==> config.mk <==
export PLATFORM = asap7
export DESIGN_NAME = sido_rail_monitor_flat
export DESIGN_NICKNAME = d
export VERILOG_FILES = /design/src/rtl/sido_rail_monitor_if.sv /design/src/rtl/sido_rail_monitor.sv /design/src/flat_wrapper.sv
export SDC_FILE = /design/constraint.sdc
export NUM_CORES = 1
export LEC_CHECK = 0
export BUFFER_PORTS_ARGS = -buffer_cell BUFx2_ASAP7_75t_R
export CAP_MARGIN = 30
export CORE_AREA = 0.8 0.8 16.7 16.9
export CORNER = BC
export CTS_CLUSTER_SIZE = 8
export DETAILED_ROUTE_END_ITERATION = 8
export DIE_AREA = 0 0 17.5 17.7
export HOLD_SLACK_MARGIN = 15.0
export SETUP_SLACK_MARGIN = 50.0
export SLEW_MARGIN = 20
export SYNTH_ARGS = -nofsm -noshare
export SYNTH_HDL_FRONTEND = slang
export SYNTH_SLANG_ARGS = --single-unit
==> constraint.sdc <==
# times in ps, capacitances in fF
create_clock -name clk -period 710 [get_ports clk]
set_input_delay 71 -clock clk [delete_from_list [all_inputs] [get_ports clk]]
set_output_delay 71 -clock clk [all_outputs]
set_load 1 [all_outputs]
==> src/rtl/sido_rail_monitor_if.sv <==
// ADC handshake bundle shared between the rail monitor (master) and the ADC front-end (slave).
interface sido_rail_monitor_if;
   logic        adc_start;
   logic        adc_sel;
   logic        adc_done;
   logic [11:0] adc_data;

   modport master (output adc_start, output adc_sel, input adc_done, input adc_data);
   modport slave  (input adc_start, input adc_sel, output adc_done, output adc_data);
endinterface

==> src/rtl/sido_rail_monitor.sv <==
// SIDO rail monitor: sequences the shared ADC over both rails, derives hysteretic request and
// debounced emergency flags. Optional two-tap error filter via RAIL_MON_FILTER_EN.
module sido_rail_monitor #(
   parameter logic [11:0] REF_3V3     = 12'd2048,
   parameter logic [11:0] REF_5V      = 12'd2048,
   parameter int          REQ_ON      = 8,
   parameter int          REQ_OFF     = -4,
   parameter int          EMG_ON      = 200,
   parameter int          EMG_OFF     = 100,
   parameter int unsigned EMG_CNT     = 2,
   parameter int unsigned SAMPLE_GAP  = 4,
   parameter int unsigned ADC_TIMEOUT = 64
) (
   input  logic                      clk,
   input  logic                      reset,
   sido_rail_monitor_if.master       adc,
   output logic                      request_3V3,
   output logic                      request_5V,
   output logic                      emergency_3v3,
   output logic                      emergency_5v,
   output logic signed [12:0]        error_3v3,
   output logic signed [12:0]        error_5v,
   output logic                      update_strobe,
   output logic                      adc_fault
);

   typedef enum logic [2:0] {StIdle, StStart, StWait, StUpdate, StGap} state_e;

   localparam int unsigned       CntW     = (EMG_CNT < 2) ? 1 : $clog2(EMG_CNT + 1);
   localparam logic signed [12:0] ReqOn   = 13'(REQ_ON);
   localparam logic signed [12:0] ReqOff  = 13'(REQ_OFF);
   localparam logic signed [12:0] EmgOn   = 13'(EMG_ON);
   localparam logic signed [12:0] EmgOff  = 13'(EMG_OFF);
   localparam logic [CntW-1:0]    EmgCntC = CntW'(EMG_CNT);
   localparam logic [15:0]        WaitEnd = 16'(ADC_TIMEOUT - 1);

   state_e                 state_q, state_d;
   logic [15:0]            wait_cnt_q, wait_cnt_d, gap_cnt_q, gap_cnt_d;
   logic                   sel_q, sel_d, rail_q, rail_d, pend_q, pend_d;
   logic                   strobe_q, strobe_d, fault_q, fault_d;
   logic [11:0]            data_q, data_d;
   logic signed [12:0]     new_err_q, new_err_d;
   logic signed [12:0]     err_q [2];
   logic signed [12:0]     err_d [2];
   logic                   req_q [2];
   logic                   req_d [2];
   logic                   emg_q [2];
   logic                   emg_d [2];
   logic [CntW-1:0]        cnt_q [2];
   logic [CntW-1:0]        cnt_d [2];

   logic [11:0]            ref_sel;
   logic signed [12:0]     raw_err, upd_err;
   logic [CntW-1:0]        cnt_nx;
   logic                   emg_nx, req_nx;

   assign ref_sel = sel_q ? REF_5V : REF_3V3;
   assign raw_err = $signed({1'b0, ref_sel}) - $signed({1'b0, data_q});

`ifdef RAIL_MON_FILTER_EN
   logic signed [12:0]     prev_q [2];
   logic signed [12:0]     prev_d [2];
   logic signed [13:0]     filt_sum;
   assign filt_sum = 14'(raw_err) + 14'(prev_q[sel_q]);
   assign upd_err  = 13'(filt_sum >>> 1);
`else
   assign upd_err  = raw_err;
`endif

   // Threshold evaluation for the rail whose update is pending.
   always_comb begin
      cnt_nx = '0;
      if (new_err_q > EmgOn) begin
         cnt_nx = (cnt_q[rail_q] < EmgCntC) ? cnt_q[rail_q] + 1'b1 : cnt_q[rail_q];
      end
      emg_nx = emg_q[rail_q];
      if (new_err_q < EmgOff) begin
         emg_nx = 1'b0;
         cnt_nx = '0;
      end else if (cnt_nx >= EmgCntC) begin
         emg_nx = 1'b1;
      end
      req_nx = req_q[rail_q];
      if (new_err_q > ReqOn) begin
         req_nx = 1'b1;
      end else if (new_err_q < ReqOff) begin
         req_nx = 1'b0;
      end
      if (emg_nx) req_nx = 1'b1;
   end

   always_comb begin
      state_d    = state_q;
      wait_cnt_d = wait_cnt_q;
      gap_cnt_d  = gap_cnt_q;
      sel_d      = sel_q;
      rail_d     = rail_q;
      pend_d     = 1'b0;
      strobe_d   = 1'b0;
      fault_d    = fault_q;
      data_d     = data_q;
      new_err_d  = new_err_q;
      err_d      = err_q;
      req_d      = req_q;
      emg_d      = emg_q;
      cnt_d      = cnt_q;
`ifdef RAIL_MON_FILTER_EN
      prev_d     = prev_q;
`endif
      unique case (state_q)
         StIdle:  state_d = StStart;
         StStart: begin
            wait_cnt_d = '0;
            state_d    = StWait;
         end
         StWait: begin
            if (adc.adc_done) begin
               data_d  = adc.adc_data;
               state_d = StUpdate;
            end else if (wait_cnt_q == WaitEnd) begin
               fault_d   = 1'b1;
               req_d     = '{default: 1'b0};
               emg_d     = '{default: 1'b0};
               cnt_d     = '{default: '0};
               gap_cnt_d = '0;
               state_d   = StGap;
            end else begin
               wait_cnt_d = wait_cnt_q + 16'd1;
            end
         end
         StUpdate: begin
            new_err_d = upd_err;
            rail_d    = sel_q;
            pend_d    = 1'b1;
            sel_d     = ~sel_q;
            gap_cnt_d = '0;
            state_d   = StGap;
`ifdef RAIL_MON_FILTER_EN
            prev_d[sel_q] = raw_err;
`endif
         end
         StGap: begin
            if (32'(gap_cnt_q) + 32'd1 >= SAMPLE_GAP) begin
               state_d = StStart;
            end else begin
               gap_cnt_d = gap_cnt_q + 16'd1;
            end
         end
         default: state_d = StIdle;
      endcase

      // Registered error from UPDATE is committed one edge later, together with the strobe.
      if (pend_q) begin
         err_d[rail_q] = new_err_q;
         req_d[rail_q] = req_nx;
         emg_d[rail_q] = emg_nx;
         cnt_d[rail_q] = cnt_nx;
         fault_d       = 1'b0;
         strobe_d      = 1'b1;
      end
   end

   always_ff @(posedge clk) begin
      if (reset) begin
         state_q    <= StIdle;
         wait_cnt_q <= '0;
         gap_cnt_q  <= '0;
         sel_q      <= 1'b0;
         rail_q     <= 1'b0;
         pend_q     <= 1'b0;
         strobe_q   <= 1'b0;
         fault_q    <= 1'b0;
         data_q     <= '0;
         new_err_q  <= '0;
         err_q      <= '{default: '0};
         req_q      <= '{default: 1'b0};
         emg_q      <= '{default: 1'b0};
         cnt_q      <= '{default: '0};
`ifdef RAIL_MON_FILTER_EN
         prev_q     <= '{default: '0};
`endif
      end else begin
         state_q    <= state_d;
         wait_cnt_q <= wait_cnt_d;
         gap_cnt_q  <= gap_cnt_d;
         sel_q      <= sel_d;
         rail_q     <= rail_d;
         pend_q     <= pend_d;
         strobe_q   <= strobe_d;
         fault_q    <= fault_d;
         data_q     <= data_d;
         new_err_q  <= new_err_d;
         err_q      <= err_d;
         req_q      <= req_d;
         emg_q      <= emg_d;
         cnt_q      <= cnt_d;
`ifdef RAIL_MON_FILTER_EN
         prev_q     <= prev_d;
`endif
      end
   end

   assign adc.adc_start   = (state_q == StStart);
   assign adc.adc_sel     = sel_q;
   assign request_3V3     = req_q[0];
   assign request_5V      = req_q[1];
   assign emergency_3v3   = emg_q[0];
   assign emergency_5v    = emg_q[1];
   assign error_3v3       = err_q[0];
   assign error_5v        = err_q[1];
   assign update_strobe   = strobe_q;
   assign adc_fault       = fault_q;

endmodule

==> src/flat_wrapper.sv <==
// flat-port wrapper written by rule: the top's interface ports become plain ports
module sido_rail_monitor_flat 
#(
   parameter logic [11:0] REF_3V3     = 12'd2048,
   parameter logic [11:0] REF_5V      = 12'd2048,
   parameter int          REQ_ON      = 8,
   parameter int          REQ_OFF     = -4,
   parameter int          EMG_ON      = 200,
   parameter int          EMG_OFF     = 100,
   parameter int unsigned EMG_CNT     = 2,
   parameter int unsigned SAMPLE_GAP  = 4,
   parameter int unsigned ADC_TIMEOUT = 64
)
  (clk, reset, request_3V3, request_5V, emergency_3v3, emergency_5v, error_3v3, error_5v, update_strobe, adc_fault, adc_adc_start, adc_adc_sel, adc_adc_done, adc_adc_data);
  sido_rail_monitor_if adc_i ();
  input  logic clk;
  input  logic reset;
  output logic request_3V3;
  output logic request_5V;
  output logic emergency_3v3;
  output logic emergency_5v;
  output logic signed [12:0] error_3v3;
  output logic signed [12:0] error_5v;
  output logic update_strobe;
  output logic adc_fault;
  output wire logic [$bits(adc_i.adc_start)-1:0] adc_adc_start;
  output wire logic [$bits(adc_i.adc_sel)-1:0] adc_adc_sel;
  input wire logic [$bits(adc_i.adc_done)-1:0] adc_adc_done;
  input wire logic [$bits(adc_i.adc_data)-1:0] adc_adc_data;
  assign adc_adc_start = adc_i.adc_start;
  assign adc_adc_sel = adc_i.adc_sel;
  assign adc_i.adc_done = adc_adc_done;
  assign adc_i.adc_data = adc_adc_data;
  sido_rail_monitor #(.REF_3V3(REF_3V3), .REF_5V(REF_5V), .REQ_ON(REQ_ON), .REQ_OFF(REQ_OFF), .EMG_ON(EMG_ON), .EMG_OFF(EMG_OFF), .EMG_CNT(EMG_CNT), .SAMPLE_GAP(SAMPLE_GAP), .ADC_TIMEOUT(ADC_TIMEOUT)) u_core (.clk(clk), .reset(reset), .adc(adc_i), .request_3V3(request_3V3), .request_5V(request_5V), .emergency_3v3(emergency_3v3), .emergency_5v(emergency_5v), .error_3v3(error_3v3), .error_5v(error_5v), .update_strobe(update_strobe), .adc_fault(adc_fault));
endmodule
==> asap7_excerpts/config.mk <==
# Excerpt of asap7/config.mk
# A value set with ?= is a default, which the design's own settings replace.
export DONT_USE_CELLS          = *x1p*_ASAP7* *xp*_ASAP7*
export DONT_USE_CELLS          += SDF* ICG*
export IO_PLACER_H             ?= M4
export IO_PLACER_V             ?= M5
export MIN_ROUTING_LAYER       ?= M2
export MIN_CLK_ROUTING_LAYER   ?= M4
export MAX_ROUTING_LAYER       ?= M7
==> asap7_excerpts/tech.lef <==
# Excerpt of asap7/lef/asap7_tech_1x_201209.lef
LAYER M2
  TYPE ROUTING ;
  DIRECTION HORIZONTAL ;
  WIDTH 0.018 ;
  PITCH 0.045 0.036 ;
END M2
LAYER M3
  TYPE ROUTING ;
  DIRECTION VERTICAL ;
  PITCH 0.036 ;
  WIDTH 0.018 ;
END M3
LAYER M4
  TYPE ROUTING ;
  DIRECTION HORIZONTAL ;
  PITCH 0.048 ;
  WIDTH 0.024 ;
END M4
LAYER M5
  TYPE ROUTING ;
  DIRECTION VERTICAL ;
  PITCH 0.048 ;
  WIDTH 0.024 ;
END M5
LAYER M6
  TYPE ROUTING ;
  DIRECTION HORIZONTAL ;
  PITCH 0.064 ;
  WIDTH 0.032 ;
END M6
LAYER M7
  TYPE ROUTING ;
  DIRECTION VERTICAL ;
  PITCH 0.064 ;
  WIDTH 0.032 ;
  TYPE ROUTING ;
  DIRECTION VERTICAL ;
END M7
# Excerpt of asap7/lef/asap7sc7p5t_28_R_1x_220121a.lef
SITE asap7sc7p5t
  CLASS CORE ;
  SIZE 0.054 BY 0.270 ;
END asap7sc7p5t
==> asap7_excerpts/setRC.tcl <==
# Excerpt of asap7/setRC.tcl
# Resistance in kohm and capacitance in fF, per um of wire. Final timing uses extracted values instead.
set_layer_rc -layer M2 -resistance 4.62311E-02 -capacitance 1.84542E-01
set_layer_rc -layer M3 -resistance 3.63251E-02 -capacitance 1.53955E-01
set_layer_rc -layer M4 -resistance 2.03083E-02 -capacitance 1.89434E-01
set_layer_rc -layer M5 -resistance 1.93005E-02 -capacitance 1.71593E-01
set_layer_rc -layer M6 -resistance 1.18619E-02 -capacitance 1.76146E-01
set_layer_rc -layer M7 -resistance 1.25311E-02 -capacitance 1.47030E-01
set_wire_rc -signal -resistance 3.23151E-02 -capacitance 1.73323E-01
set_wire_rc -clock -resistance 5.13971E-02 -capacitance 1.44549E-01
==> asap7_excerpts/cells.lib <==
/* Parts of the Liberty data used for synthesis and timing (excerpt, values as in the source). It
   holds, for a selection of cell families, the type with the most instances after synthesis of run
   1. Some cells of the worst setup path after synthesis of run 1 are included. Some of that path's
   arcs have their delay table, with only the index points near the path's slews and loads. Of an
   arc's conditions, only those that set its delay on the path are kept. Units and nominal
   conditions, the same in each file, are given once. Other cells, attributes and tables are
   omitted. */
/* asap7/lib/NLDM/asap7sc7p5t_AO_RVT_FF_nldm_211120.lib.gz */
library (asap7sc7p5t_AO_RVT_FF_nldm_211120) {
  delay_model : table_lookup;
  capacitive_load_unit (1,ff);
  leakage_power_unit : "1pW";
  time_unit : "1ps";
  voltage_unit : "1V";
  input_threshold_pct_fall : 50;
  input_threshold_pct_rise : 50;
  nom_temperature : 0;
  nom_voltage : 0.77;
  output_threshold_pct_fall : 50;
  output_threshold_pct_rise : 50;
  slew_lower_threshold_pct_fall : 10;
  slew_lower_threshold_pct_rise : 10;
  slew_upper_threshold_pct_fall : 90;
  slew_upper_threshold_pct_rise : 90;
  operating_conditions (PVT_0P77V_0C) {
    process : 1;
    temperature : 0;
    voltage : 0.77;
  }
  lu_table_template (delay_template_7x7_x1) {
    variable_1 : input_net_transition;
    variable_2 : total_output_net_capacitance;
  }
  cell (AO21x1_ASAP7_75t_R) {
    area : 0.08748;
    pin (Y) {
      direction : output;
      function : "(A1 * A2) + (B)";
      timing () {
        related_pin : "A2";
        timing_sense : positive_unate;
        timing_type : combinational;
        cell_fall (delay_template_7x7_x1) {
          index_1 ("20, 40");
          index_2 ("0.72, 1.44");
          values ( \
            "17.4909, 19.6835", \
            "21.1703, 23.4258" \
          );
        }
      }
    }
    pin (A1) {
      direction : input;
      capacitance : 0.620008;
      rise_capacitance : 0.620008;
      fall_capacitance : 0.611597;
    }
    pin (A2) {
      direction : input;
      capacitance : 0.634173;
      rise_capacitance : 0.634173;
      fall_capacitance : 0.634001;
    }
    pin (B) {
      direction : input;
      capacitance : 0.634463;
      rise_capacitance : 0.626818;
      fall_capacitance : 0.634463;
    }
  }
  cell (AO31x2_ASAP7_75t_R) {
    area : 0.23328;
    pin (Y) {
      direction : output;
      function : "(A1 * A2 * A3) + (B)";
      timing () {
        related_pin : "B";
        timing_sense : positive_unate;
        timing_type : combinational;
        when : "(A1 * A2 * !A3)";
        cell_fall (delay_template_7x7_x1) {
          index_1 ("10, 20, 40");
          index_2 ("1.44, 2.88, 5.76");
          values ( \
            "16.0038, 18.3179, 22.2079", \
            "18.9948, 21.2058, 25.0431", \
            "23.1877, 25.4902, 29.376" \
          );
        }
      }
    }
    pin (A1) {
      direction : input;
      capacitance : 1.23661;
      rise_capacitance : 1.22024;
      fall_capacitance : 1.23661;
    }
    pin (A2) {
      direction : input;
      capacitance : 1.15767;
      rise_capacitance : 1.15767;
      fall_capacitance : 1.15603;
    }
    pin (A3) {
      direction : input;
      capacitance : 1.1476;
      rise_capacitance : 1.1476;
      fall_capacitance : 1.14603;
    }
    pin (B) {
      direction : input;
      capacitance : 0.995971;
      rise_capacitance : 0.995971;
      fall_capacitance : 0.99529;
    }
  }
}
/* asap7/lib/NLDM/asap7sc7p5t_INVBUF_RVT_FF_nldm_220122.lib.gz */
library (asap7sc7p5t_INVBUF_RVT_FF_nldm_211120) {
  lu_table_template (delay_template_7x7_x1) {
    variable_1 : input_net_transition;
    variable_2 : total_output_net_capacitance;
  }
  cell (BUFx2_ASAP7_75t_R) {
    area : 0.0729;
    pin (Y) {
      direction : output;
      function : "A";
      timing () {
        related_pin : "A";
        timing_sense : positive_unate;
        timing_type : combinational;
        cell_fall (delay_template_7x7_x1) {
          index_1 ("5, 10");
          index_2 ("5.76, 11.52");
          values ( \
            "19.421, 26.363", \
            "21.0313, 27.9712" \
          );
        }
      }
    }
    pin (A) {
      direction : input;
      capacitance : 0.577042;
      rise_capacitance : 0.577042;
      fall_capacitance : 0.576706;
    }
  }
  cell (INVx1_ASAP7_75t_R) {
    area : 0.04374;
    leakage_power () {
      value : 32.6162;
    }
    pin (Y) {
      direction : output;
      function : "!A";
    }
    pin (A) {
      direction : input;
      capacitance : 0.683716;
      rise_capacitance : 0.683678;
      fall_capacitance : 0.683716;
    }
  }
}
/* asap7/lib/NLDM/asap7sc7p5t_OA_RVT_FF_nldm_211120.lib.gz */
library (asap7sc7p5t_OA_RVT_FF_nldm_211120) {
  cell (OA211x2_ASAP7_75t_R) {
    area : 0.11664;
    leakage_power () {
      value : 109.87;
    }
    pin (Y) {
      direction : output;
      function : "(A1 * B * C) + (A2 * B * C)";
    }
    pin (A1) {
      direction : input;
      capacitance : 0.541166;
      rise_capacitance : 0.536639;
      fall_capacitance : 0.541166;
    }
    pin (A2) {
      direction : input;
      capacitance : 0.570419;
      rise_capacitance : 0.570067;
      fall_capacitance : 0.570419;
    }
    pin (B) {
      direction : input;
      capacitance : 0.437017;
      rise_capacitance : 0.437017;
      fall_capacitance : 0.430291;
    }
    pin (C) {
      direction : input;
      capacitance : 0.447261;
      rise_capacitance : 0.447261;
      fall_capacitance : 0.439142;
    }
  }
}
/* asap7/lib/NLDM/asap7sc7p5t_SIMPLE_RVT_FF_nldm_211120.lib.gz */
library (asap7sc7p5t_SIMPLE_RVT_FF_nldm_250407) {
  lu_table_template (delay_template_7x7) {
    variable_1 : input_net_transition;
    variable_2 : total_output_net_capacitance;
  }
  cell (AND2x2_ASAP7_75t_R) {
    area : 0.08748;
    pin (Y) {
      direction : output;
      function : "(A * B)";
      timing () {
        related_pin : "B";
        timing_sense : positive_unate;
        timing_type : combinational;
        cell_rise (delay_template_7x7) {
          index_1 ("5, 10");
          index_2 ("1.44, 2.88, 5.76");
          values ( \
            "14.5526, 17.064, 21.3821", \
            "16.0074, 18.5079, 22.8394" \
          );
        }
      }
    }
    pin (A) {
      direction : input;
      capacitance : 0.565527;
      rise_capacitance : 0.565527;
      fall_capacitance : 0.554236;
    }
    pin (B) {
      direction : input;
      capacitance : 0.577011;
      rise_capacitance : 0.576139;
      fall_capacitance : 0.577011;
    }
  }
  cell (OR4x1_ASAP7_75t_R) {
    area : 0.10206;
    pin (Y) {
      direction : output;
      function : "(A) + (B) + (C) + (D)";
      timing () {
        related_pin : "D";
        timing_sense : positive_unate;
        timing_type : combinational;
        cell_fall (delay_template_7x7) {
          index_1 ("5, 10");
          index_2 ("0.72, 1.44, 2.88");
          values ( \
            "25.4774, 28.3551, 33.0621", \
            "26.2724, 29.148, 33.85" \
          );
        }
      }
    }
    pin (A) {
      direction : input;
      capacitance : 0.65693;
      rise_capacitance : 0.65693;
      fall_capacitance : 0.65538;
    }
    pin (B) {
      direction : input;
      capacitance : 0.613645;
      rise_capacitance : 0.602144;
      fall_capacitance : 0.613645;
    }
    pin (C) {
      direction : input;
      capacitance : 0.612334;
      rise_capacitance : 0.599666;
      fall_capacitance : 0.612334;
    }
    pin (D) {
      direction : input;
      capacitance : 0.630443;
      rise_capacitance : 0.61667;
      fall_capacitance : 0.630443;
    }
  }
  cell (XOR2x2_ASAP7_75t_R) {
    area : 0.16038;
    pin (Y) {
      direction : output;
      function : "(A * !B) + (!A * B)";
      timing () {
        related_pin : "B";
        timing_sense : non_unate;
        timing_type : combinational;
        cell_rise (delay_template_7x7) {
          index_1 ("10, 20, 40");
          index_2 ("1.44, 2.88");
          values ( \
            "25.3921, 28.0178", \
            "28.3523, 30.9757", \
            "32.7811, 35.3928" \
          );
        }
      }
    }
    pin (A) {
      direction : input;
      capacitance : 0.995826;
      rise_capacitance : 0.918719;
      fall_capacitance : 0.995826;
    }
    pin (B) {
      direction : input;
      capacitance : 1.08174;
      rise_capacitance : 1.08174;
      fall_capacitance : 1.0752;
    }
  }
}
/* asap7/lib/NLDM/asap7sc7p5t_SEQ_RVT_FF_nldm_220123.lib */
library (asap7sc7p5t_SEQ_RVT_FF_nldm_220123) {
  cell (DFFHQNx1_ASAP7_75t_R) {
    area : 0.2916;
    leakage_power () {
      value : 150.698;
    }
    pin (QN) {
      direction : output;
      function : "IQN";
    }
    pin (CLK) {
      direction : input;
      capacitance : 0.52201;
      rise_capacitance : 0.517449;
      fall_capacitance : 0.52201;
    }
    pin (D) {
      direction : input;
      capacitance : 0.62135;
      rise_capacitance : 0.62135;
      fall_capacitance : 0.619256;
    }
    ff (IQN,IQNN) {
      clocked_on : "CLK";
      next_state : "!D";
    }
  }
}
## The excerpt's cells in the synthesized netlist of run 1

Instances and area:

| cell type | number | area (µm²) |
|---|---|---|
| DFFHQNx1 | 99 | 28.868 |
| OA211x2 | 69 | 8.048 |
| INVx1 | 63 | 2.756 |
| BUFx2 | 30 | 2.187 |
| AND2x2 | 22 | 1.925 |
| AO21x1 | 14 | 1.225 |
| XOR2x2 | 9 | 1.443 |
| OR4x1 | 5 | 0.510 |
| AO31x2 | 2 | 0.467 |
| other types (28) | 209 | 21.987 |
| total | 522 | 69.415 |

## Slew, load and delay along the worst setup path after synthesis of run 1

OpenSTA, ideal clock, no wires.

- Kind: input port to flip-flop
- Input arrival: 71.0 ps

Arc by arc:

| cell type | timing arc | transitions | slew at the input (ps) | fanout | output load (fF) | cell delay (ps) |
|---|---|---|---|---|---|---|
| OR4x1 | D to Y | fall to fall | 0.0 | 2 | 2.04 | 29.5 |
| AO31x2 | B to Y | fall to fall | 16.8 | 2 | 1.21 | 17.7 |
| BUFx2 | A to Y | fall to fall | 6.5 | 10 | 8.38 | 23.1 |
| AO21x1 | A2 to Y | fall to fall | 23.6 | 1 | 0.58 | 17.7 |
| BUFx2 | A to Y | fall to fall | 6.9 | 7 | 6.05 | 20.4 |
| XOR2x2 | B to Y | fall to rise | 18.0 | 1 | 0.58 | 26.2 |
| AND2x2 | B to Y | rise to rise | 6.8 | 1 | 0.62 | 13.6 |

- Arrival: 219.2 ps
- Required time: 695.0 ps
- Path slack: 475.8 ps

==> results by stage, run 1 <==
Clocking:
- For this design, the CTS-stage hold fixing added 0 buffers.
- The H-tree depth is 3.
- The number of buffers added for setup after CTS is 0.
- In this run, post-CTS repair resized a total of 0 instances.
- The CTS tree is done.
- After clock tree synthesis, the clock-pin slew on the worst setup and hold paths is 23 ps.
- The later-pin clock latency in the skew report is roughly 50 ps.
- The tree is rooted in a BUFx4_ASAP7_75t_R.
- The number of clock buffers inserted by TritonCTS is 9.
- The longest clock path from root to sink contains 2 buffers.
- CTS saw slightly below 100 sinks.

Placed design:
- The number of port buffers is 48.
- The half-perimeter wire length after placement is 891 um.
- Routability-driven placement finished with a final weighted congestion of 0.536.
- The area of placed instances is 73.8 sq um.
- The minimum setup slack after placement is 397 ps.

Synthesis:
- The async set-or-reset flop fraction in the synthesized netlist is 0%.
- The area share of fa/ha/maj cells after synthesis is 0%.
- The synthesized netlist devotes 4.39% of its cell area to XOR and XNOR gates.
- After synthesis, the netlist uses 37 different library cells.
- When the netlist entered floorplanning its net count stood at 537.
- The synthesized netlist occupies a cell area of between 60 and 70 sq um.
- After synthesis, the most frequently instantiated cells are DFFHQNx1_ASAP7_75t_R (99), OA211x2_ASAP7_75t_R (69), INVx1_ASAP7_75t_R (63), NAND2x1_ASAP7_75t_R (58), BUFx2_ASAP7_75t_R (30).
- The dominant combinational cell family by area after synthesis is simple AND/OR/NAND/NOR gates.
- Ranked by total cell area, the synthesized netlist is headed by DFFHQNx1_ASAP7_75t_R (42%), OA211x2_ASAP7_75t_R (12%), NAND2x1_ASAP7_75t_R (7.3%).
- The number of synthesis warnings is 1.
- After synthesis the netlist holds a flip-flop and latch count of 99.
- In this run the biggest area consumer among cell types represents 41.6% of the synthesized area.
- Summing the areas of all and, or, nand and nor instances in the mapped netlist gives 23.2% of the synthesized area.
- The cell taking the most area after synthesis is DFFHQNx1_ASAP7_75t_R.
- The compound-gate portion of the synthesized area is 23.0%.
- The sequential cell area fraction in the yosys report is 41.6%.
- The most used flip-flop cell after synthesis is DFFHQNx1_ASAP7_75t_R.
- The average cell area after synthesis is 0.133 sq um.
- Counting every instance in the synthesized netlist gives 522.
- The leading cell type by number of instances after synthesis is DFFHQNx1_ASAP7_75t_R.

Timing:
- After layout, the worst path uses 37.7% of the clock period.
- The worst pin sits at a relative slew slack of just over 50%.
- Setup total negative slack on the finished layout was measured at 0 ps.
- The smallest clock period supported by the final layout is computed as 268 ps.
- The worst path meets setup with 442 ps of slack.
- The final max-slew violation count is 0.
- The total setup violations reported at the end of the flow is 0.
- For this run, the top clock speed supported by timing is 3730 MHz.
- The worst hold slack after final layout is 38.8 ps.
- The final count of hold timing violations is 0.
- The transition time at the pin with the least slew margin is 158 ps.
- Setup repair after global routing left no endpoint under its margin.
- Clock skew on the completed layout was measured at 3.57 ps.

Pwr:
- Power spread over the standard cell area amounts to 6610 nW/um^2.
- The overall power is 0.502 mW.
- The cell leakage power is 50.7 nW.
- IR analysis of the VDD net gives a maximum drop of 0.00204 V.

Floorplan:
- For this configuration, the core starts out at a cell density of between 20 and 30%.
- The floorplan core area is 253 sq um.
- 49 I/O pins were placed.
- The chip width is 17.5 um.
- The height of the die is 17.7 um.
- The placement row count is between 50 and 60.
- The area enclosed by the die boundary is 310 sq um.

Worst setup path:
- The cell with the most instances on the worst path is INVx1_ASAP7_75t_R.
- Setup slack on the worst reg-to-reg path comes out at 455 ps.
- In this design, the stage delay of the slowest critical-path cell is ~51 ps.
- The critical path data required time is 639 ps.
- Data on the critical path arrives at its endpoint at around 200 ps.
- The nature of the critical path startpoint is a flop.
- The endpoint identified for the worst register-to-register timing path is u_core.gap_cnt_q[2].
- The critical path endpoint category is an output port.
- The kind of cell adding the most delay to the critical path is buffers and inverters.
- Tracing the worst setup path back leads to its startpoint at u_core.state_q[2].
- The depth of the critical timing path with buffers and inverters included is 4.
- The number of cell instances on the worst register-to-register path is 6.
- In this run the critical register-to-register path is launched from u_core.gap_cnt_q[0].
- The cell at the slowest stage of the critical path is DFFHQNx1_ASAP7_75t_R.
- The critical path buffer and inverter count is 3.
- The critical path class is flop to output port.
- The critical path ends at adc_adc_start.
- The signal on the critical path passes through INVx1, OR3x1, INVx1, BUFx2.
- The highest net fanout along the worst path is 9.

Detailed routing:
- The detailed router put a total of 585 um of wire on M2.
- The total number of vias is 4,444.
- The number of nets with antenna violations after detailed routing is 0.
- The length of the first detailed-routing pass in iterations is 4.
- Wire segments on M4 add up to 92 um in the final route.
- The first routing iteration left 135 violations.
- The final wirelength is 1230 um.
- In the routed design, unresolved DRC markers number 0.
- The via density per instance is 6.61.
- Detailed routing placed a total of 532 um of wire on M3.
- Dividing the detail-routed wire length by the instance count gives 1.83 um.

Global routing:
- The total global-route track usage is 4.88%.
- The via count of the first global-routing pass was a little under 4,000.
- The total global routing overflow is 0.
- Entering global routing, the biggest net connects 40 pins.
- The global-route wire length before repair is 1950 um.

Run status:
- The flow ran to the end, and the final reports show no timing, DRC or antenna violations.

Job:
- Across the run, the number of max-cap violations was 0.

Finish:
- The number of antenna diodes in the final layout is 0.
- Cells with a size suffix above 1 make up 37.2% of the layout.
- From synthesis to final layout, the design area changed by 9.54%.
- The net count of the finished layout is 564.
- The final non-filler cell area is 76.0 sq um.

Min path:
- Along the worst hold path, the cell count comes to 2.
- The tightest min-delay check is of the input pin to flop type.
## through the flow
| step | instances | util [%] |
|---|---|---|
| 2_1_floorplan | 522 | - |
| 3_3_place_gp | 656 | 29.2 |
| 3_5_place_dp | 656 | 29.2 |
| 4_1_cts | 672 | 30.1 |
| 5_1_grt | 672 | 30.1 |
| 6_report | 672 | 30.1 |
## cell families after synthesis
family,count (synthesis)
buffers and inverters,97
AND/OR/NAND/NOR,176
flip-flops,99
AO/OA/AOI/OAI,131
XOR/XNOR,19
## cell type report
cell class	count	area (sq um)
Timing Repair Buffer	49	3.59
Multi-Input combinational cell	326	35.1
Clock inverter	3	0.277
Clock buffer	13	1.94
Inverter	64	2.81
Tap cell	118	3.44
Fill cell	1194	177
Sequential cell	99	28.9
## power breakdown
part | leakage [nW] | internal (mW) | switching, mW
clock | 1.90 | 0.0744 | 0.0730
combinational | 32.5 | 0.0580 | 0.0523
sequential | 16.3 | 0.228 | 0.0161
## metal layers
| metal | track usage, % | part of all wire, % |
|---|---|---|
| M3 | 8.39 | 43 |
| M5 | 1.03 | 1.7 |
| M6 | 0 | 0 |
| M7 | 0 | 0 |
| M2 | 12.6 | 48 |
| M4 | 2.12 | 7.5 |
## state kept, by name, summed over array words and instances, names as in the netlist, 3 cells and up
signal / cells
u_core.gap_cnt_q: 16
u_core.wait_cnt_q: 16
u_core.error_3v3: 13
u_core.error_5v: 13
u_core.new_err_q: 13
u_core.data_q: 12
u_core.cnt_q: 4
u_core.state_q: 3
## cell usage in the layout, fill, tap and decap left out, drive strengths merged, types with 7 or more instances in the layout
| cell type | Yosys | routed |
|---|---|---|
| AND4 | 11 | 11 |
| XNOR2 | 10 | 10 |
| BUF | 33 | 62 |
| AND3 | 19 | 19 |
| AOI21 | 7 | 7 |
| AND2 | 22 | 22 |
| AO21 | 14 | 14 |
| OAI21 | 14 | 14 |
| OR2 | 14 | 14 |
| OA211 | 69 | 69 |
| DFFHQN | 99 | 99 |
| INV | 64 | 67 |
| NAND2 | 58 | 58 |
| OR3 | 24 | 24 |
| XOR2 | 9 | 9 |
| NOR2 | 14 | 14 |
## worst min-delay path by stage
stage,startpoint,end,slack (ps)
global placement,u_core.wait_cnt_q[5],u_core.wait_cnt_q[5],46
detailed placement,u_core.wait_cnt_q[5],u_core.wait_cnt_q[5],46
finish,adc_adc_data[6],u_core.data_q[6],39
floorplan,u_core.wait_cnt_q[5],u_core.wait_cnt_q[5],44
CTS,adc_adc_data[6],u_core.data_q[6],37
global route,adc_adc_data[6],u_core.data_q[6],36
Note: power is estimated with default switching activity, not from simulation.
==> run 2: changes to the inputs <==
==> constraint.sdc (replaced) <==
# times in ps, capacitances in fF
create_clock -name clk -period 267 [get_ports clk]
set_input_delay 26.7 -clock clk [delete_from_list [all_inputs] [get_ports clk]]
set_output_delay 26.7 -clock clk [all_outputs]
set_load 1 [all_outputs]
==> results by stage, run 2 (same netlist as run 1, synthesis figures left out) <==
Run status:
- The flow ran to the end, and the final reports show no timing, DRC or antenna violations.

Timing:
- The worst pin sits at a relative slew slack of 70.1%.
- The worst setup skew after layout is 4.08 ps.
- The setup TNS after final layout is 0 ps.
- The total setup violations reported at the end of the flow is 0.
- The minimum period implied by the final worst setup slack is 213 ps.
- The final max-slew violation count is 0.
- At the pin with the least slew margin, the transition time is 95.7 ps.
- The fmax is 4690 MHz.
- The final count of hold timing violations is 0.
- Setup repair after global routing could not meet its margin everywhere.
- Across all setup checks in the final design, the least slack found is 53.6 ps.
- The period utilization is 79.9%.

Finish:
- The area growth from synthesis to layout is 17.9%.
- The share of cells above drive strength 1 is roughly 44%.
- The final non-filler cell area is 81.8 sq um.
- The most common library cell in the layout ignoring fill and taps is DFFHQNx1_ASAP7_75t_R.
- The count of nets after finishing is 626.
- Measured on the finished design, the core utilization comes to around a third.
- The number of antenna diodes in the final layout is 0.
- In the layout the commonest cells are DFFHQNx1_ASAP7_75t_R (98), BUFx2_ASAP7_75t_R (82), OA211x2_ASAP7_75t_R (69).
- The largest registers in the layout are u_core.gap_cnt_q x16, u_core.wait_cnt_q x16.
- The number of fill cells is between 1,000 and 1,500.

Min path:
- Counting instances, the worst hold path has a depth of 4.
- In this run the worst hold path is classified as input pin to flop.
- For hold timing, the worst endpoint is u_core.data_q[7].
- The launch point of the worst hold path is adc_adc_data[7].

Floorplan:
- The area enclosed by the die boundary is 310 sq um.
- The placement row count is 59.
- From left edge to right edge, the die measures 17.5 um.
- The floorplan step set the die height to 17.7 um.
- 49 I/O pins were placed.
- The starting utilization of the core area is 27.4%.
- The floorplan core area is about 250 sq um.

Detailed routing:
- Once detail routing completed, the nets flagged for antenna violations numbered 0.
- The length of the first detailed-routing pass in iterations is 4.
- The final wirelength is 1260 um.
- The total number of vias is 4,682.
- The violation count after the first detailed-route iteration is about 100.
- The via density per instance is 6.38.
- The average wire per standard cell is around 1.7 um.
- The remaining routing DRC violations is 0.

Pwr:
- The maximum VDD drop is 0.00514 V.
- The net switching power of the design is 0.402 mW.
- The internal power consumption is 0.981 mW.
- The power density over cell area is 16,900 nW/um^2.
- The part of the power in combinational logic is about 23%.
- The power share of the sequential group is 46.8%.
- For this design the static power due to leakage is ~57 nW.
- Of the total power, the share spent switching nets is slightly below 30%.
- The clock network power share is 30.1%.

Clocking:
- The tree built by TritonCTS fans out to 99 sinks.
- The cell at the root of the clock tree is BUFx4_ASAP7_75t_R.
- The clock slew at the register clock pins of the worst setup and hold paths is 24 ps.
- Counting the buffers created by CTS gives 9.
- The later pin in the worst-skew pair is clocked with a latency of 51 ps.
- The maximum clock path buffer count is 2.
- The H-tree depth is 3.
- TritonCTS built the clock tree.

Worst setup path:
- Traced cell by cell, the critical path runs through OR4x2, OR3x2, OR3x2, AOI21x1, AND3x1, OA211x2.
- The highest net fanout along the worst path is 6.
- The capture instance of the worst register-to-register path is u_core.state_q[2].
- The cell at the slowest stage of the critical path is DFFHQNx1_ASAP7_75t_R.
- The critical path data required time is 310 ps.
- The number of cells on the worst reg-to-reg path is 6.
- STA puts the critical path data arrival time at roughly 260 ps.
- The critical path class is flop to flop.
- The kind of cell with the highest combined delay along the critical path is simple AND/OR/NAND/NOR gates.
- The critical path buffer and inverter count is 0.
- The largest incremental delay on the critical path is 42 ps.
- The cell that appears most often on the critical path is OR3x2_ASAP7_75t_R.
- The startpoint of the lowest-slack register-to-register path is u_core.gap_cnt_q[1].
- The worst setup path is launched from a flop.
- The critical path endpoint category is a flop.
- Across all register-to-register paths, the minimum setup slack is 54 ps.

Placed design:
- The minimum setup slack after placement is roughly 28 ps.
- The HPWL after detailed placement is ~900 um.
- The last weighted congestion value of the routability-driven placer is 0.555.
- The area of placed instances is 74.9 sq um.
- In this run the tool buffered the top-level ports with 48 buffer cells.

Global routing:
- The first global-routing pass estimated 2040 um of wire.
- The total global-route track usage is 5.08%.
- The total global routing overflow is 0.
- The pin count of the biggest net entering global routing is 37.
- The via count of the first global-routing pass is 4,207.

Job:
- The tool flagged a number of max-cap violations equal to 0.
## run 2: cell count changes in the layout (fill, tap and decap cells not counted), moves of 3 or more
cell	before	now
OR3x2_ASAP7_75t_R	2	5
OR3x1_ASAP7_75t_R	22	19
BUFx3_ASAP7_75t_R	1	27
BUFx2_ASAP7_75t_R	48	82
## run 2: what timing repair did
item	4_1_cts	5_1_grt
pin swaps	4	8
setup endpoints to repair	20	20
resized for setup	4	3
setup buffers	3	12
endpoints found under the hold margin	22	1
hold buffers	33	1
gates cloned	1	0
## run 2: how the worst max path moves through the flow
stage | slack [ps] | from | endpoint | cells past startpoint
after detailed placement | 28 | u_core.gap_cnt_q[3] | u_core.gap_cnt_q[4] | 6
final | 54 | u_core.gap_cnt_q[1] | u_core.state_q[2] | 6
after global placement | 28 | u_core.gap_cnt_q[3] | u_core.gap_cnt_q[4] | 6
after floorplan | 36 | u_core.gap_cnt_q[0] | u_core.gap_cnt_q[10] | 9
after CTS | 50 | u_core.wait_cnt_q[12] | u_core.wait_cnt_q[7] | 6
after global routing | 49 | u_core.gap_cnt_q[1] | u_core.state_q[2] | 6
## run 2: area by class of cell
type	count	area [sq um]	area share, %
clock buffer	11	1.79	2.19
multi-input combinational	327	35.4	43.3
tap	118	3.44	4.21
inverter	64	2.81	3.44
timing repair buffer	110	8.49	10.4
clock inverter	5	0.962	1.18
sequential	99	28.9	35.3
## run 2: power groups by stage
stage               sequential [mW]  combinational, mW  clock [mW]
finish                        0.647              0.320       0.416
global route                  0.650              0.336       0.438
CTS                           0.649              0.310       0.423
detailed placement            0.673              0.294           0
global placement              0.673              0.293           0
floorplan                     0.660              0.272           0
## run 2: layer usage
metal | global-route usage (%) | wire length, um
M2 | 12.5 | 562
M3 | 9.40 | 592
M4 | 1.89 | 86
M5 | 1.18 | 22
M6 | 0 | 0
M7 | 0 | 0
## run 2: metrics by stage
| step | cells | power, mW | hold WS [ps] |
|---|---|---|---|
| after floorplan | 522 | 0.932 | 31.5 |
| after global placement | 668 | 0.966 | 45.6 |
| after detailed placement | 668 | 0.966 | 45.6 |
| after CTS | 721 | 1.38 | 15.1 |
| after global routing | 734 | 1.42 | 15.6 |
| final | 734 | 1.38 | 17.9 |
## run 2: worst register-to-register path, stage delays in order (launching register included)
cell and delay [ps]:
DFFHQNx1_ASAP7_75t_R 42, OR4x2_ASAP7_75t_R 39, OR3x2_ASAP7_75t_R 35, OR3x2_ASAP7_75t_R 31, AOI21x1_ASAP7_75t_R 16, AND3x1_ASAP7_75t_R 23, OA211x2_ASAP7_75t_R 20
==> run 3: changes to the inputs <==
--- a/config.mk
+++ b/config.mk
@@ -5,13 +5,14 @@
 export SDC_FILE = /design/constraint.sdc
 export NUM_CORES = 1
 export LEC_CHECK = 0
+export ABC_AREA = 1
 export BUFFER_PORTS_ARGS = -buffer_cell BUFx2_ASAP7_75t_R
 export CAP_MARGIN = 30
-export CORE_AREA = 0.8 0.8 16.7 16.9
+export CORE_AREA = 0.8 0.8 17.5 17.7
 export CORNER = BC
 export CTS_CLUSTER_SIZE = 8
 export DETAILED_ROUTE_END_ITERATION = 8
-export DIE_AREA = 0 0 17.5 17.7
+export DIE_AREA = 0 0 18.3 18.5
 export HOLD_SLACK_MARGIN = 15.0
 export SETUP_SLACK_MARGIN = 50.0
 export SLEW_MARGIN = 20
==> constraint.sdc (replaced) <==
# times in ps, capacitances in fF
create_clock -name clk -period 170 [get_ports clk]
set_input_delay 17 -clock clk [delete_from_list [all_inputs] [get_ports clk]]
set_output_delay 17 -clock clk [all_outputs]
set_load 1 [all_outputs]
==> results by stage, run 3 <==
Finish:
- The total inserted antenna cells is 0.
- The area growth from synthesis to layout is 42.4%.
- The post-route core utilization is 38.9%.
- The share of cells above drive strength 1 is 54.4%.
- In the layout the commonest cells are BUFx3_ASAP7_75t_R (182), INVx1_ASAP7_75t_R (103), DFFHQNx1_ASAP7_75t_R (95).
- The largest registers in the layout are u_core.gap_cnt_q x16, u_core.wait_cnt_q x16.
- Once layout is done, the placed cells without fillers occupy 109 sq um.
- The most common library cell in the layout ignoring fill and taps is BUFx3_ASAP7_75t_R.
- In the final design database the tool counted around 900 nets.
- The layout has 1,338 filler cells.

Synthesis:
- Summing every instance area after synthesis gives 76.3 sq um.
- The leading cell type by number of instances after synthesis is INVx1_ASAP7_75t_R.
- Synthesis produced a netlist with a net count of 633.
- The share of synthesized area in the top cell type comes to 37.9%.
- The number of synthesis warnings is 1.
- The post-synthesis instance total is 618.
- The cell taking the most area after synthesis is DFFHQNx1_ASAP7_75t_R.
- The dominant synthesized flop cell is DFFHQNx1_ASAP7_75t_R.
- Of the synthesized area, sequential elements account for 37.9%.
- Counting instances in the post-synthesis netlist gives the leading cell types as INVx1_ASAP7_75t_R (114), DFFHQNx1_ASAP7_75t_R (99), OA21x2_ASAP7_75t_R (72), NAND2x1_ASAP7_75t_R (61), NOR2x1_ASAP7_75t_R (61).
- The distinct cell type count of the synthesized netlist is 32.
- The post-synthesis sequential element count is 99.
- Of all flip-flops after synthesis, the portion carrying an async set or reset was 0%.
- Ranked by total cell area, the synthesized netlist is headed by DFFHQNx1_ASAP7_75t_R (38%), OA21x2_ASAP7_75t_R (9.6%), NAND2x1_ASAP7_75t_R (7.0%).
- The average cell area after synthesis is 0.123 sq um.

Placed design:
- In this run the tool buffered the top-level ports with 48 buffer cells.
- The last weighted congestion value of the routability-driven placer is 0.531.
- Summing all placed instances gives a cell area of 95.6 sq um.
- The half-perimeter wire length after placement is 1150 um.

Timing:
- The transition time at the pin with the least slew margin is 50.8 ps.
- The final count of hold timing violations was 0.
- The total setup violations reported at the end of the flow is 50.
- The final max-slew violation count is 0.
- The minimum period implied by the final worst setup slack is 237 ps.
- Between clock sinks in the finished design, the worst skew comes to slightly below 6 ps.
- The fmax is 4220 MHz.
- The post-layout worst setup margin is -67.0 ps.
- Hold timing on the final database bottoms out at a slack of 21.4 ps.
- The period utilization is 139%.
- The setup TNS after final layout is -1599 ps.
- Setup repair after global routing could not meet its margin everywhere.
- The worst max-slew margin expressed relative to the limit is a little over four fifths.

Global routing:
- The via count of the first global-routing pass came to 5,516.
- The global-route wire length before repair is ~2500 um.
- Across every metal layer, demand over resource in global routing totals 5.63%.
- Summed over all layers, the global routing overflow is 0.
- Entering global routing, the biggest net connects 40 pins.

Worst setup path:
- The critical path data required time is approximately 210 ps.
- The slowest stage of the critical path belongs to the cell DFFHQNx1_ASAP7_75t_R.
- STA classifies the critical path endpoint as a flop.
- The worst setup path is launched from a flop.
- The largest incremental delay on the critical path is ~48 ps.
- Data on the critical path arrives at its endpoint at 279 ps.
- In this run the critical register-to-register path is launched from u_core.gap_cnt_q[1].
- The number of cell instances on the worst register-to-register path is 11.
- The critical path goes through NOR2x2, NAND2x2, NOR2x2, AND2x4, NOR2x2, NOR2x1, NAND3x1, OAI21x1, NAND2x2, BUFx6f, AND3x4.
- The capture instance of the worst register-to-register path is u_core.gap_cnt_q[15].
- The critical path class is flop to flop.
- The cell with the most instances on the worst path is NOR2x2_ASAP7_75t_R.
- The highest net fanout along the worst path is 9.
- The register-to-register setup slack is -67 ps.

Min path:
- The worst hold path terminates at u_core.state_q[1].
- The path class of the tightest hold or removal check is input pin to flop.
- The startpoint identified for the worst hold timing path is reset.
- The worst hold path passes through 5 cells.

Floorplan:
- The floorplan core area is between 200 and 300 sq um.
- In this run the count of I/O pins placed on the die edge is slightly below 50.
- The starting utilization of the core area is between 20% and 30%.
- From bottom edge to top edge, the die measures ~19 um.
- From left edge to right edge, the die measures 18.3 um.
- The area enclosed by the die boundary is between 300 and 400 sq um.
- Row generation in the floorplan step produced 62 rows.

Pwr:
- The overall power is slightly below 3 mW.
- Power spread over the standard cell area amounts to 27,400 nW/um^2.
- The maximum VDD drop is 0.00748 V.
- The cell leakage power is about 86 nW.

Run status:
- The run finished, with violations left.
- The final reports fail on setup timing.

Detailed routing:
- Dividing the detail-routed via count by the number of cells gives 5.56.
- The final wirelength is ~1500 um.
- The average wire per standard cell is 1.50 um.
- The first TritonRoute pass finished after 3 iterations.
- Once detail routing completed, the nets flagged for antenna violations numbered 0.
- The remaining routing DRC violations is 0.
- The violation count after the first detailed-route iteration is 93.
- The total number of vias is 5,652.

Clocking:
- The number of clock buffers inserted by TritonCTS is 9.
- The later-pin clock latency in the skew report is 53 ps.
- No sink is reached through more buffers than the 2 on the longest clock path.
- The cell at the root of the clock tree is BUFx4_ASAP7_75t_R.
- The number of sinks handled by clock tree synthesis is 99.
- The clock slew at the register clock pins of the worst setup and hold paths is ~26 ps.
- TritonCTS built the clock tree.
- In this run the number of H-tree levels came out at 3.

Job:
- Across the run, the number of max-cap violations was 0.
[run 3: cell count changes after synthesis, moves of 6 or more]
cell                 before  now
OR3x1_ASAP7_75t_R        22    0
AND3x4_ASAP7_75t_R        0    9
AND3x1_ASAP7_75t_R       19   29
XNOR2x2_ASAP7_75t_R      10    0
OR2x2_ASAP7_75t_R        13    2
AND4x1_ASAP7_75t_R       10    4
OA211x2_ASAP7_75t_R      69   16
NOR2x1_ASAP7_75t_R       14   61
OA21x2_ASAP7_75t_R        6   72
AOI21x1_ASAP7_75t_R       7   24
BUFx2_ASAP7_75t_R        30   19
XOR2x2_ASAP7_75t_R        9   16
NAND3x1_ASAP7_75t_R       1    8
INVx1_ASAP7_75t_R        63  114
[run 3: critical path: cells and delay by family, from the launching register on]
family                 cells  cell delay (ps)
and+or+nand+nor            9              145
AOI/OAI and AO/OA          1               12
buffers and inverters      1               17
DFF                        1               48
[run 3: stage by stage]
step | worst slack, ps | cells
CTS | -65.4 | 1003
detailed placement | -65.6 | 904
floorplan | -71.5 | 618
global route | -77.2 | 1017
global placement | -62.0 | 904
finish | -67.0 | 1017
[run 3: how the worst max path moves through the flow]
stage	start	end	slack (ps)	cells after the start
CTS	u_core.gap_cnt_q[1]	u_core.gap_cnt_q[11]	-65	11
floorplan	u_core.gap_cnt_q[1]	u_core.gap_cnt_q[10]	-71	11
global route	u_core.gap_cnt_q[1]	u_core.gap_cnt_q[15]	-77	11
detailed placement	u_core.gap_cnt_q[3]	u_core.gap_cnt_q[11]	-66	11
global placement	u_core.gap_cnt_q[7]	u_core.gap_cnt_q[15]	-62	11
finish	u_core.gap_cnt_q[1]	u_core.gap_cnt_q[15]	-67	11
[run 3: cells by family (layout without fill, tap and decap cells)]
logic type | count (synthesis) | after routing | share of synthesized area (%)
AND/OR/NAND/NOR | 217 | 218 | 28.6
AO/OA/AOI/OAI | 148 | 148 | 20.9
buffers and inverters | 137 | 411 | 9.08
flip-flops | 99 | 99 | 37.9
XOR/XNOR | 17 | 17 | 3.59
[run 3: power by group]
part / leakage [nW] / switching (mW) / internal, mW / total [mW]
sequential: 16.5 / 0.0494 / 1.01 / 1.06
clock: 1.78 / 0.370 / 0.246 / 0.616
combinational: 67.6 / 0.580 / 0.728 / 1.31
[run 3: area by class of cell]
class	instances	area (sq um)	share of cell area [%]
clock buffer	10	1.36	1.25
clock inverter	6	1.30	1.19
inverter	115	5.39	4.97
multi-input combinational	383	42.6	39.2
sequential	99	28.9	26.6
tap	124	3.62	3.33
timing repair buffer	280	25.5	23.5
[run 3: layer usage]
layer	part of all wire [%]	vias to the layer above	global-route usage (%)	wire (um)
M3	47	133	11.0	713
M1	-	2502	-	-
M4	3.5	34	1.17	53
M2	47	2983	13.5	714
M6	0	0	0	0
M7	0	-	0	0
M5	2.7	0	1.70	41
[run 3: timing repair]
action | CTS | global route
setup buffers | 26 | 14
pin swaps | 36 | 21
hold buffers | 51 | 0
hold endpoints to repair | 38 | 0
gates cloned | 6 | 0
resized for setup | 80 | 11
setup endpoints to repair | 131 | 131
